File: config.mk
export PLATFORM = ihp-sg13g2
export DESIGN_NAME = carry_chain_sequencer
export DESIGN_NICKNAME = d
export VERILOG_FILES = /design/src/rtl/carry_seq_pkg.sv /design/src/rtl/carry_slice.sv /design/src/rtl/carry_chain_sequencer.sv
export SDC_FILE = /design/constraint.sdc
export NUM_CORES = 1
export LEC_CHECK = 0
export ABC_AREA = 0
export BUFFER_PORTS_ARGS = -buffer_cell sg13g2_buf_2
export CORE_MARGIN = 30
export CORE_UTILIZATION = 60
export DETAILED_ROUTE_END_ITERATION = 8
export GPL_ROUTABILITY_DRIVEN = 0
export PLACE_DENSITY = 0.91
export SLEW_MARGIN = 25
export SYNTH_ARGS = -nofsm -noshare
export SYNTH_HDL_FRONTEND = slang
export SYNTH_SLANG_ARGS = --single-unit
export TNS_END_PERCENT = 5
File: constraint.sdc
create_clock -name C -period 6.3 [get_ports C]
set_input_delay 1.575 -clock C [delete_from_list [all_inputs] [get_ports C]]
set_output_delay 1.575 -clock C [all_outputs]
set_load 0.1 [all_outputs]
File: src/rtl/carry_seq_pkg.sv
// Shared definitions for the carry-chain sequencer: state encoding, pass count
// and the operand/slice width compatibility check.
package carry_seq_pkg;

  localparam logic [1:0] ST_IDLE = 2'd0;
  localparam logic [1:0] ST_RUN  = 2'd1;
  localparam logic [1:0] ST_DONE = 2'd2;

  typedef enum logic [1:0] {
    IDLE = ST_IDLE,
    RUN  = ST_RUN,
    DONE = ST_DONE
  } seq_state_e;

  function automatic int num_passes(input int data_w, input int slice_w);
    return data_w / slice_w;
  endfunction

  function automatic bit slice_cfg_ok(input int data_w, input int slice_w);
    return (slice_w >= 1) && (slice_w <= data_w) && ((data_w % slice_w) == 0);
  endfunction

endpackage

File: src/rtl/carry_slice.sv
// Combinational WIDTH-bit ripple adder slice built from per-bit propagate/generate
// carry cells; also exposes the carry into the MSB for signed-overflow detection.
module carry_slice #(
  parameter int WIDTH = 8
) (
  input  logic [WIDTH-1:0] a,
  input  logic [WIDTH-1:0] b,
  input  logic             cin,
  output logic [WIDTH-1:0] o,
  output logic             cout,
  output logic             c_msb_in
);

  logic [WIDTH:0] c;

  assign c[0] = cin;

  for (genvar i = 0; i < WIDTH; i++) begin : g_cell
    logic p;
    logic g;
    assign p      = a[i] ^ b[i];
    assign g      = a[i] & b[i];
    assign o[i]   = p ^ c[i];
    assign c[i+1] = p ? c[i] : g;
  end

  assign cout     = c[WIDTH];
  assign c_msb_in = c[WIDTH-1];

endmodule

File: src/rtl/carry_chain_sequencer.sv
// Wide add/subtract that reuses one SLICE_WIDTH ripple slice over N passes,
// LSB slice first, with the inter-pass carry held in a register.
module carry_chain_sequencer
  import carry_seq_pkg::*;
#(
  parameter int DATA_WIDTH  = 32,
  parameter int SLICE_WIDTH = 8
) (
  input  logic                  C,
  input  logic                  R,
  input  logic [DATA_WIDTH-1:0] A,
  input  logic [DATA_WIDTH-1:0] B,
  input  logic                  SUB,
  input  logic                  IN_VALID,
  output logic                  IN_READY,
  output logic [DATA_WIDTH-1:0] SUM,
  output logic                  COUT,
  output logic                  OVF,
  output logic                  OUT_VALID,
  input  logic                  OUT_READY
);

  localparam int N  = num_passes(DATA_WIDTH, SLICE_WIDTH);
  localparam int KW = (N > 1) ? $clog2(N) : 1;

  if (!slice_cfg_ok(DATA_WIDTH, SLICE_WIDTH)) begin : g_cfg_check
    $fatal(1, "DATA_WIDTH must be a positive multiple of SLICE_WIDTH");
  end

  seq_state_e            state_q, state_d;
  logic [KW-1:0]         k_q, k_d;
  logic [DATA_WIDTH-1:0] opa_q, opa_d;
  logic [DATA_WIDTH-1:0] opb_q, opb_d;
  logic                  carry_q, carry_d;
  logic [DATA_WIDTH-1:0] sum_q, sum_d;
  logic                  cout_q, cout_d;
  logic                  ovf_q, ovf_d;

  logic [DATA_WIDTH-1:0]  opa_sh;
  logic [DATA_WIDTH-1:0]  opb_sh;
  logic [SLICE_WIDTH-1:0] slice_a;
  logic [SLICE_WIDTH-1:0] slice_b;
  logic [SLICE_WIDTH-1:0] slice_o;
  logic                   slice_cout;
  logic                   slice_c_msb;

  // Select the active slice of each operand by shifting it down to bit 0.
  assign opa_sh  = opa_q >> (int'(k_q) * SLICE_WIDTH);
  assign opb_sh  = opb_q >> (int'(k_q) * SLICE_WIDTH);
  assign slice_a = opa_sh[SLICE_WIDTH-1:0];
  assign slice_b = opb_sh[SLICE_WIDTH-1:0];

  carry_slice #(
    .WIDTH(SLICE_WIDTH)
  ) u_slice (
    .a        (slice_a),
    .b        (slice_b),
    .cin      (carry_q),
    .o        (slice_o),
    .cout     (slice_cout),
    .c_msb_in (slice_c_msb)
  );

  always_comb begin
    state_d = state_q;
    k_d     = k_q;
    opa_d   = opa_q;
    opb_d   = opb_q;
    carry_d = carry_q;
    sum_d   = sum_q;
    cout_d  = cout_q;
    ovf_d   = ovf_q;
    unique case (state_q)
      IDLE: begin
        if (IN_VALID) begin
          opa_d   = A;
          opb_d   = SUB ? ~B : B;
          carry_d = SUB;
          k_d     = '0;
          sum_d   = '0;
          state_d = RUN;
        end
      end
      RUN: begin
        for (int i = 0; i < N; i++) begin
          if (k_q == KW'(i)) sum_d[i*SLICE_WIDTH +: SLICE_WIDTH] = slice_o;
        end
        carry_d = slice_cout;
        if (k_q == KW'(N - 1)) begin
          cout_d  = slice_cout;
          ovf_d   = slice_c_msb ^ slice_cout;
          state_d = DONE;
        end else begin
          k_d = k_q + 1'b1;
        end
      end
      DONE: begin
        if (OUT_READY) state_d = IDLE;
      end
      default: state_d = IDLE;
    endcase
  end

  always_ff @(posedge C or posedge R) begin
    if (R) begin
      state_q <= IDLE;
      k_q     <= '0;
      opa_q   <= '0;
      opb_q   <= '0;
      carry_q <= 1'b0;
      sum_q   <= '0;
      cout_q  <= 1'b0;
      ovf_q   <= 1'b0;
    end else begin
      state_q <= state_d;
      k_q     <= k_d;
      opa_q   <= opa_d;
      opb_q   <= opb_d;
      carry_q <= carry_d;
      sum_q   <= sum_d;
      cout_q  <= cout_d;
      ovf_q   <= ovf_d;
    end
  end

  // Result is only presented in DONE; during RUN SUM holds a partial value,
  // but OUT_VALID gates it.
  assign IN_READY  = (state_q == IDLE);
  assign OUT_VALID = (state_q == DONE);
  assign SUM       = sum_q;
  assign COUT      = cout_q;
  assign OVF       = ovf_q;

endmodule
==> reports/results.txt, run 1 <==
syn avg cell area - 20.7 µm²
Seq cells post-synth - 103
Setup TNS - 0 ns
hold_ws - 0.282 ns
leakage power - 346 nW
post-route cell area - 10700 µm²
count of cell types in the netlist - 27
DP Area - 10200 µm²
failing checks - fanout limit
die area - 34000 µm²
critical path cell sequence - buf_2 -> nand2_1 -> nor2_1 -> buf_1 -> buf_1 -> buf_1 -> buf_1 -> nor2_1 -> a21oi_1
peak supply drop - 4.42 mV
CTS H-tree lvls - 4
post-detailed-routing wire length - 18600 µm
Max Freq - 359 MHz
P&R area growth vs syn - 15.1%
register area share after synthesis - 54.5%
slew margin rel. - 82.4%
max_cap viols - 0
CP max stage delay - 0.38 ns
DR WL/cell - 31.3 µm
CTS tree - done
die width - 184 µm
Die Y-Extent - 184 µm
Hold WC Path Type - reg -> reg
vias after detailed routing - 3765
commonest non-fill, non-tap cell in the layout - buf_2
worst skew pair latency - 0.34 ns
share of layout cells above drive strength 1 - 20.6%
post-layout util - 71.2%
Hold-fix buffers, CTS - 0
combinational power share - 46.5%
vias per std cell - 6.35
CP dominant cell by count - buf_1
Sw Share - 36.1%
initial antenna violation count - 0
Well Taps - 0
number of I/O port buffers - 104
Cell Pwr Density - 308 nW/µm²
Inst Count DP - 567
residual DRC count - 0
outcome - complete, but fails checks
minimum clock period - 2.78 ns
Crit. End Element - register
CTS Buffer Depth - 2
worst setup margin - 3.52 ns
Slowest cell on crit path - nor2_1
final net count - 655
Num CTS Buffers - 17
CTS resizes - 0
max-fanout violation count - 1
Worst Tran Pin Value - 0.441 ns
Seq pwr share - 42.7%
Core ar. - 15000 µm²
Ports - 105
Tcrit/Tclk final - 44.2%
Worst setup SP type - input port
RSZ-0062 raised after global routing - no
YS warnings - 1
Mapped Nets - 517
overall power - 3.28 mW
Mapped Area - 9260 µm²
cell row count - 32
vias in the first global route - 3921
cells after synthesis - 448
Critical Setup Path Class - in -> reg
hpwl dp - 15200 µm
setup repair bufs after CTS - 0
net load switching power - 1.18 mW
Layout Cells excl Fill - 593
skew final - 0.00464 ns
Global Route Usage Sum - 7.32%
Crit path required time - 6.51 ns
Fin. Hold Viols - 0
Crit Path Max Fanout - 8
ANT nets after route - 0
most frequent cells in the layout - buf_2, dfrbpq_1, nor2_1
largest net degree at the start of global routing - 17
# clock sinks - 103
Root Buffer - buf_4
first-pass iteration count of the detailed router - 4
total gr overflow - 0
Antenna diodes - 0
pre-CTS WS - 3.22 ns
Internal - 2.10 mW
# fillers - 655
clock input transition at the sequential cells of the worst setup and hold paths - 0.04 ns
final setup vio count - 0
CP arrival - 3.00 ns
clock power share - 10.7%
global-route wire length before repair - 27700 µm
Slew Viols, Final - 0
Iter 0 DRT Violations - 181
Initial Util - 61.8%
[synth_stat cells (all sizes together)]
library cell | instances | area (µm²)
mux2 | 49 | 889
xnor2 | 37 | 537
o21ai | 23 | 209
a221oi | 1 | 14.5
or3 | 4 | 50.8
xor2 | 7 | 102
nand2b | 10 | 90.7
nand2 | 27 | 200
nand3b | 4 | 50.8
and3 | 1 | 12.7
and2 | 6 | 54.4
nand3 | 7 | 63.5
or2 | 4 | 36.3
inv | 8 | 43.5
buf | 29 | 308
nor3 | 4 | 36.3
nor2b | 4 | 36.3
a21o | 7 | 88.9
nor2 | 52 | 377
dfrbpq | 103 | 5050
mux4 | 16 | 610
a21oi | 45 | 408
[power groups by stage]
stage               logic [mW]  registers (mW)  clock network, mW
floorplan                 1.02            1.61                  0
global placement          1.47            1.40                  0
detailed placement        1.52            1.41                  0
CTS                       1.53            1.40              0.359
global route              1.65            1.42              0.380
finish                    1.53            1.40              0.353
[flip-flops by register name (all words and copies together) (netlist names)]
name and cells:
opb_q 32, k_q 2, carry_q 1, OVF 1
SUM 32, opa_q 32, state_q 2, COUT 1
[cells by family (layout without fill, tap and decap cells)]
group                     after synthesis  in the layout  synth area share [%]
DFF                                   103            103                  54.5
and+or+nand+nor                       123            123                  10.9
buffers and inverters                  37            182                  3.80
muxes                                  65             65                  16.2
AOI/OAI and AO/OA                      76             76                  7.78
xor gates and xnor gates               44             44                  6.89
[per-layer routing]
layer   wire [µm]  vias to the layer above  GRT usage, %
Metal4        554                        0         0.313
Metal5          0                        -             0
Metal2      10200                     1775          18.9
Metal1          -                     1915             -
Metal3       7800                       75          11.0
[final timing paths]
path | slack [ns] | startpoint | end | cells after the start
setup / recovery | 3.52 | IN_VALID | opb_q[3]$_DFFE_PP0P_ | 9
hold / removal | 0.28 | SUM[0]$_DFFE_PP0P_ | SUM[0]$_DFFE_PP0P_ | 2
setup reg to reg | 4.12 | k_q[0]$_DFFE_PP0P_ | OVF$_DFFE_PP0P_ | 9
hold reg to reg | 0.28 | SUM[0]$_DFFE_PP0P_ | SUM[0]$_DFFE_PP0P_ | 2
max in group asynchronous | 3.73 | R | SUM[2]$_DFFE_PP0P_ | 6
min in group asynchronous | 1.59 | R | state_q[1]$_DFFE_PP0P_ | 2
[cell type report]
class | instances | area, µm² | share of cell area [%]
Sequential cell | 103 | 5050 | 47.3
Timing Repair Buffer | 148 | 1260 | 11.8
Clock buffer | 17 | 392 | 3.68
Inverter | 8 | 43.5 | 0.409
Multi-Input combinational cell | 308 | 3870 | 36.3
Clock inverter | 9 | 49.0 | 0.460
[critical path, delay by kind of cell]
family / cells / cell delay, ns
buffers and inverters: 5 / 0.82
AND/OR/NAND/NOR: 3 / 0.54
AO/OA/AOI/OAI: 1 / 0.06
Note: power is estimated with default switching activity, not from simulation.
==> run 2, diff against run 1 <==
--- a/config.mk
+++ b/config.mk
@@ -8,10 +8,10 @@
 export ABC_AREA = 0
 export BUFFER_PORTS_ARGS = -buffer_cell sg13g2_buf_2
 export CORE_MARGIN = 30
-export CORE_UTILIZATION = 60
+export CORE_UTILIZATION = 50
 export DETAILED_ROUTE_END_ITERATION = 8
 export GPL_ROUTABILITY_DRIVEN = 0
-export PLACE_DENSITY = 0.91
+export PLACE_DENSITY = 0.82
 export SLEW_MARGIN = 25
 export SYNTH_ARGS = -nofsm -noshare
 export SYNTH_HDL_FRONTEND = slang
==> constraint.sdc (replaced) <==
create_clock -name C -period 2.23 [get_ports C]
set_input_delay 0.5575 -clock C [delete_from_list [all_inputs] [get_ports C]]
set_output_delay 0.5575 -clock C [all_outputs]
set_load 0.1 [all_outputs]
==> run 2 against run 1 <==
The run still ends with fanout limit unresolved. Die area increased by 13%. Combinational power increased to 2.8 times the previous value. Critical path depth unchanged. Worst setup slack got worse by 3.2 ns. Non-clock buffer count increased by 8. Clock-buffer cell count unchanged. Global-route usage decreased by 0.95 points. Sequential power increased to 2.8 times the previous value. Core utilization decreased by 11 points. Via count decreased by 1.5%. Routed wire length decreased by 1.5%. Largest cell class unchanged.
==> reports/results.txt, run 2 (synthesized netlist as in run 1, its figures left out) <==
final net count - 663
most frequent cells in the layout - buf_2, dfrbpq_1, nor2_1
Die Y-Extent - 196 µm
Max Freq - 510 MHz
hpwl dp - 15000 µm
slew margin rel. - 81.7%
Critical Setup Path Class - reg -> reg
P&R area growth vs syn - 16.0%
Setup TNS - 0 ns
vias after detailed routing - 3710
Initial Util - 51.5%
CTS resizes - 0
Slew Viols, Final - 0
# fillers - 917
reg2reg end - OVF$_DFFE_PP0P_
overall power - 9.25 mW
cell row count - 35
first-pass iteration count of the detailed router - 5
worst skew pair latency - 0.34 ns
Crit Path Max Fanout - 8
Crit. End Element - register
max-fanout violation count - 1
Tcrit/Tclk final - 88.0%
Antenna diodes - 0
number of I/O port buffers - 104
max_cap viols - 0
die width - 196 µm
vias in the first global route - 3995
Metal4 WL post-DR - 384 µm
total gr overflow - 0
clock input transition at the sequential cells of the worst setup and hold paths - 0.04 ns
final setup vio count - 0
RSZ-0062 raised after global routing - no
outcome - complete, but fails checks
worst setup path start - k_q[0]$_DFFE_PP0P_
Ports - 105
Well Taps - 0
global-route wire length before repair - 27600 µm
die area - 38500 µm²
failing checks - fanout limit
setup repair bufs after CTS - 0
DR top layer - Metal4
CTS tree - done
Reg2Reg Depth - 9
largest net degree at the start of global routing - 17
Crit path required time - 2.44 ns
Num CTS Buffers - 17
Fin. Hold Viols - 0
CTS H-tree lvls - 4
Slowest cell on crit path - dfrbpq_1
peak supply drop - 14.3 mV
initial antenna violation count - 0
cell count along the critical path - 9
Hold-fix buffers, CTS - 0
commonest non-fill, non-tap cell in the layout - buf_2
Root Buffer - buf_4
Worst setup SP type - register
Iter 0 DRT Violations - 199
skew final - 0.00483 ns
worst hold stages - 2
Crit path buffers/inverters - 2
Hold WC Path Type - reg -> reg
post-detailed-routing wire length - 18300 µm
critical path cell sequence - buf_8 -> buf_1 -> mux4_1 -> xor2_1 -> nand3_1 -> a221oi_1 -> nand2b_1 -> mux2_1 -> o21ai_1
Worst Tran Pin Value - 0.460 ns
Metal2 WL - 9720 µm
WL Metal3 - 8180 µm
vias per std cell - 6.17
Core ar. - 18000 µm²
# clock sinks - 103
DR WL/cell - 30.4 µm
hold wc startpoint - SUM[24]$_DFFE_PP0P_
CP arrival - 2.17 ns
leakage power - 521 nW
ANT nets after route - 0
Global Route Usage Sum - 6.37%
CTS Buffer Depth - 2
residual DRC count - 0
Hold Path End - SUM[24]$_DFFE_PP0P_
Cell Pwr Density - 861 nW/µm²
R2R Setup Slk - 0.27 ns
kind of cell adding the most delay to the critical path - multiplexers
share of layout cells above drive strength 1 - 21.8%
r2r startpoint - k_q[0]$_DFFE_PP0P_
CP max stage delay - 0.32 ns
minimum clock period - 1.96 ns
==> run 2: how the worst max path moves through the flow <==
stage | endpoint | slack, ns
floorplan | COUT$_DFFE_PP0P_ | 0.56
global placement | OVF$_DFFE_PP0P_ | 0.41
detailed placement | OVF$_DFFE_PP0P_ | 0.30
CTS | OVF$_DFFE_PP0P_ | 0.27
global route | OVF$_DFFE_PP0P_ | 0.17
finish | OVF$_DFFE_PP0P_ | 0.27
==> run 2: routing by layer <==
metal / track usage, % / vias to the layer above
Metal3: 10.3 / 64
Metal5: 0 / -
Metal2: 15.6 / 1706
Metal1: - / 1940
Metal4: 0.114 / 0
==> run 2: per-stage QoR <==
stage               cells  setup WS [ns]  cell area (µm²)  hold slack [ns]  util, %
floorplan             448          0.564             9270            0.281        -
CTS                   601          0.271            10700            0.286     59.8
finish                601          0.268            10700            0.286     59.8
detailed placement    575          0.295            10300            0.276     57.4
global route          601          0.173            10700            0.308     59.8
global placement      575          0.406            10300            0.272     57.4
==> run 2: layout make-up <==
| class | count | area, µm² | area share, % |
|---|---|---|---|
| clock buffer | 17 | 392 | 3.65 |
| clock inverter | 9 | 49.0 | 0.456 |
| inverter | 8 | 45.4 | 0.422 |
| multi-input combinational | 308 | 3870 | 36.0 |
| sequential | 103 | 5050 | 46.9 |
| timing repair buffer | 156 | 1350 | 12.6 |
==> run 2: power breakdown <==
part | internal (mW) | total [mW] | switching (mW)
combinational | 1.73 | 4.27 | 2.54
sequential | 3.67 | 3.99 | 0.320
clock | 0.554 | 0.993 | 0.439
==> run 2: worst register-to-register path: stages (launching register included) <==
cell and delay, ns:
dfrbpq_1 0.32, buf_8 0.17, buf_1 0.13, mux4_1 0.30, xor2_1 0.19, nand3_1 0.11, a221oi_1 0.15, nand2b_1 0.19
mux2_1 0.19, o21ai_1 0.09
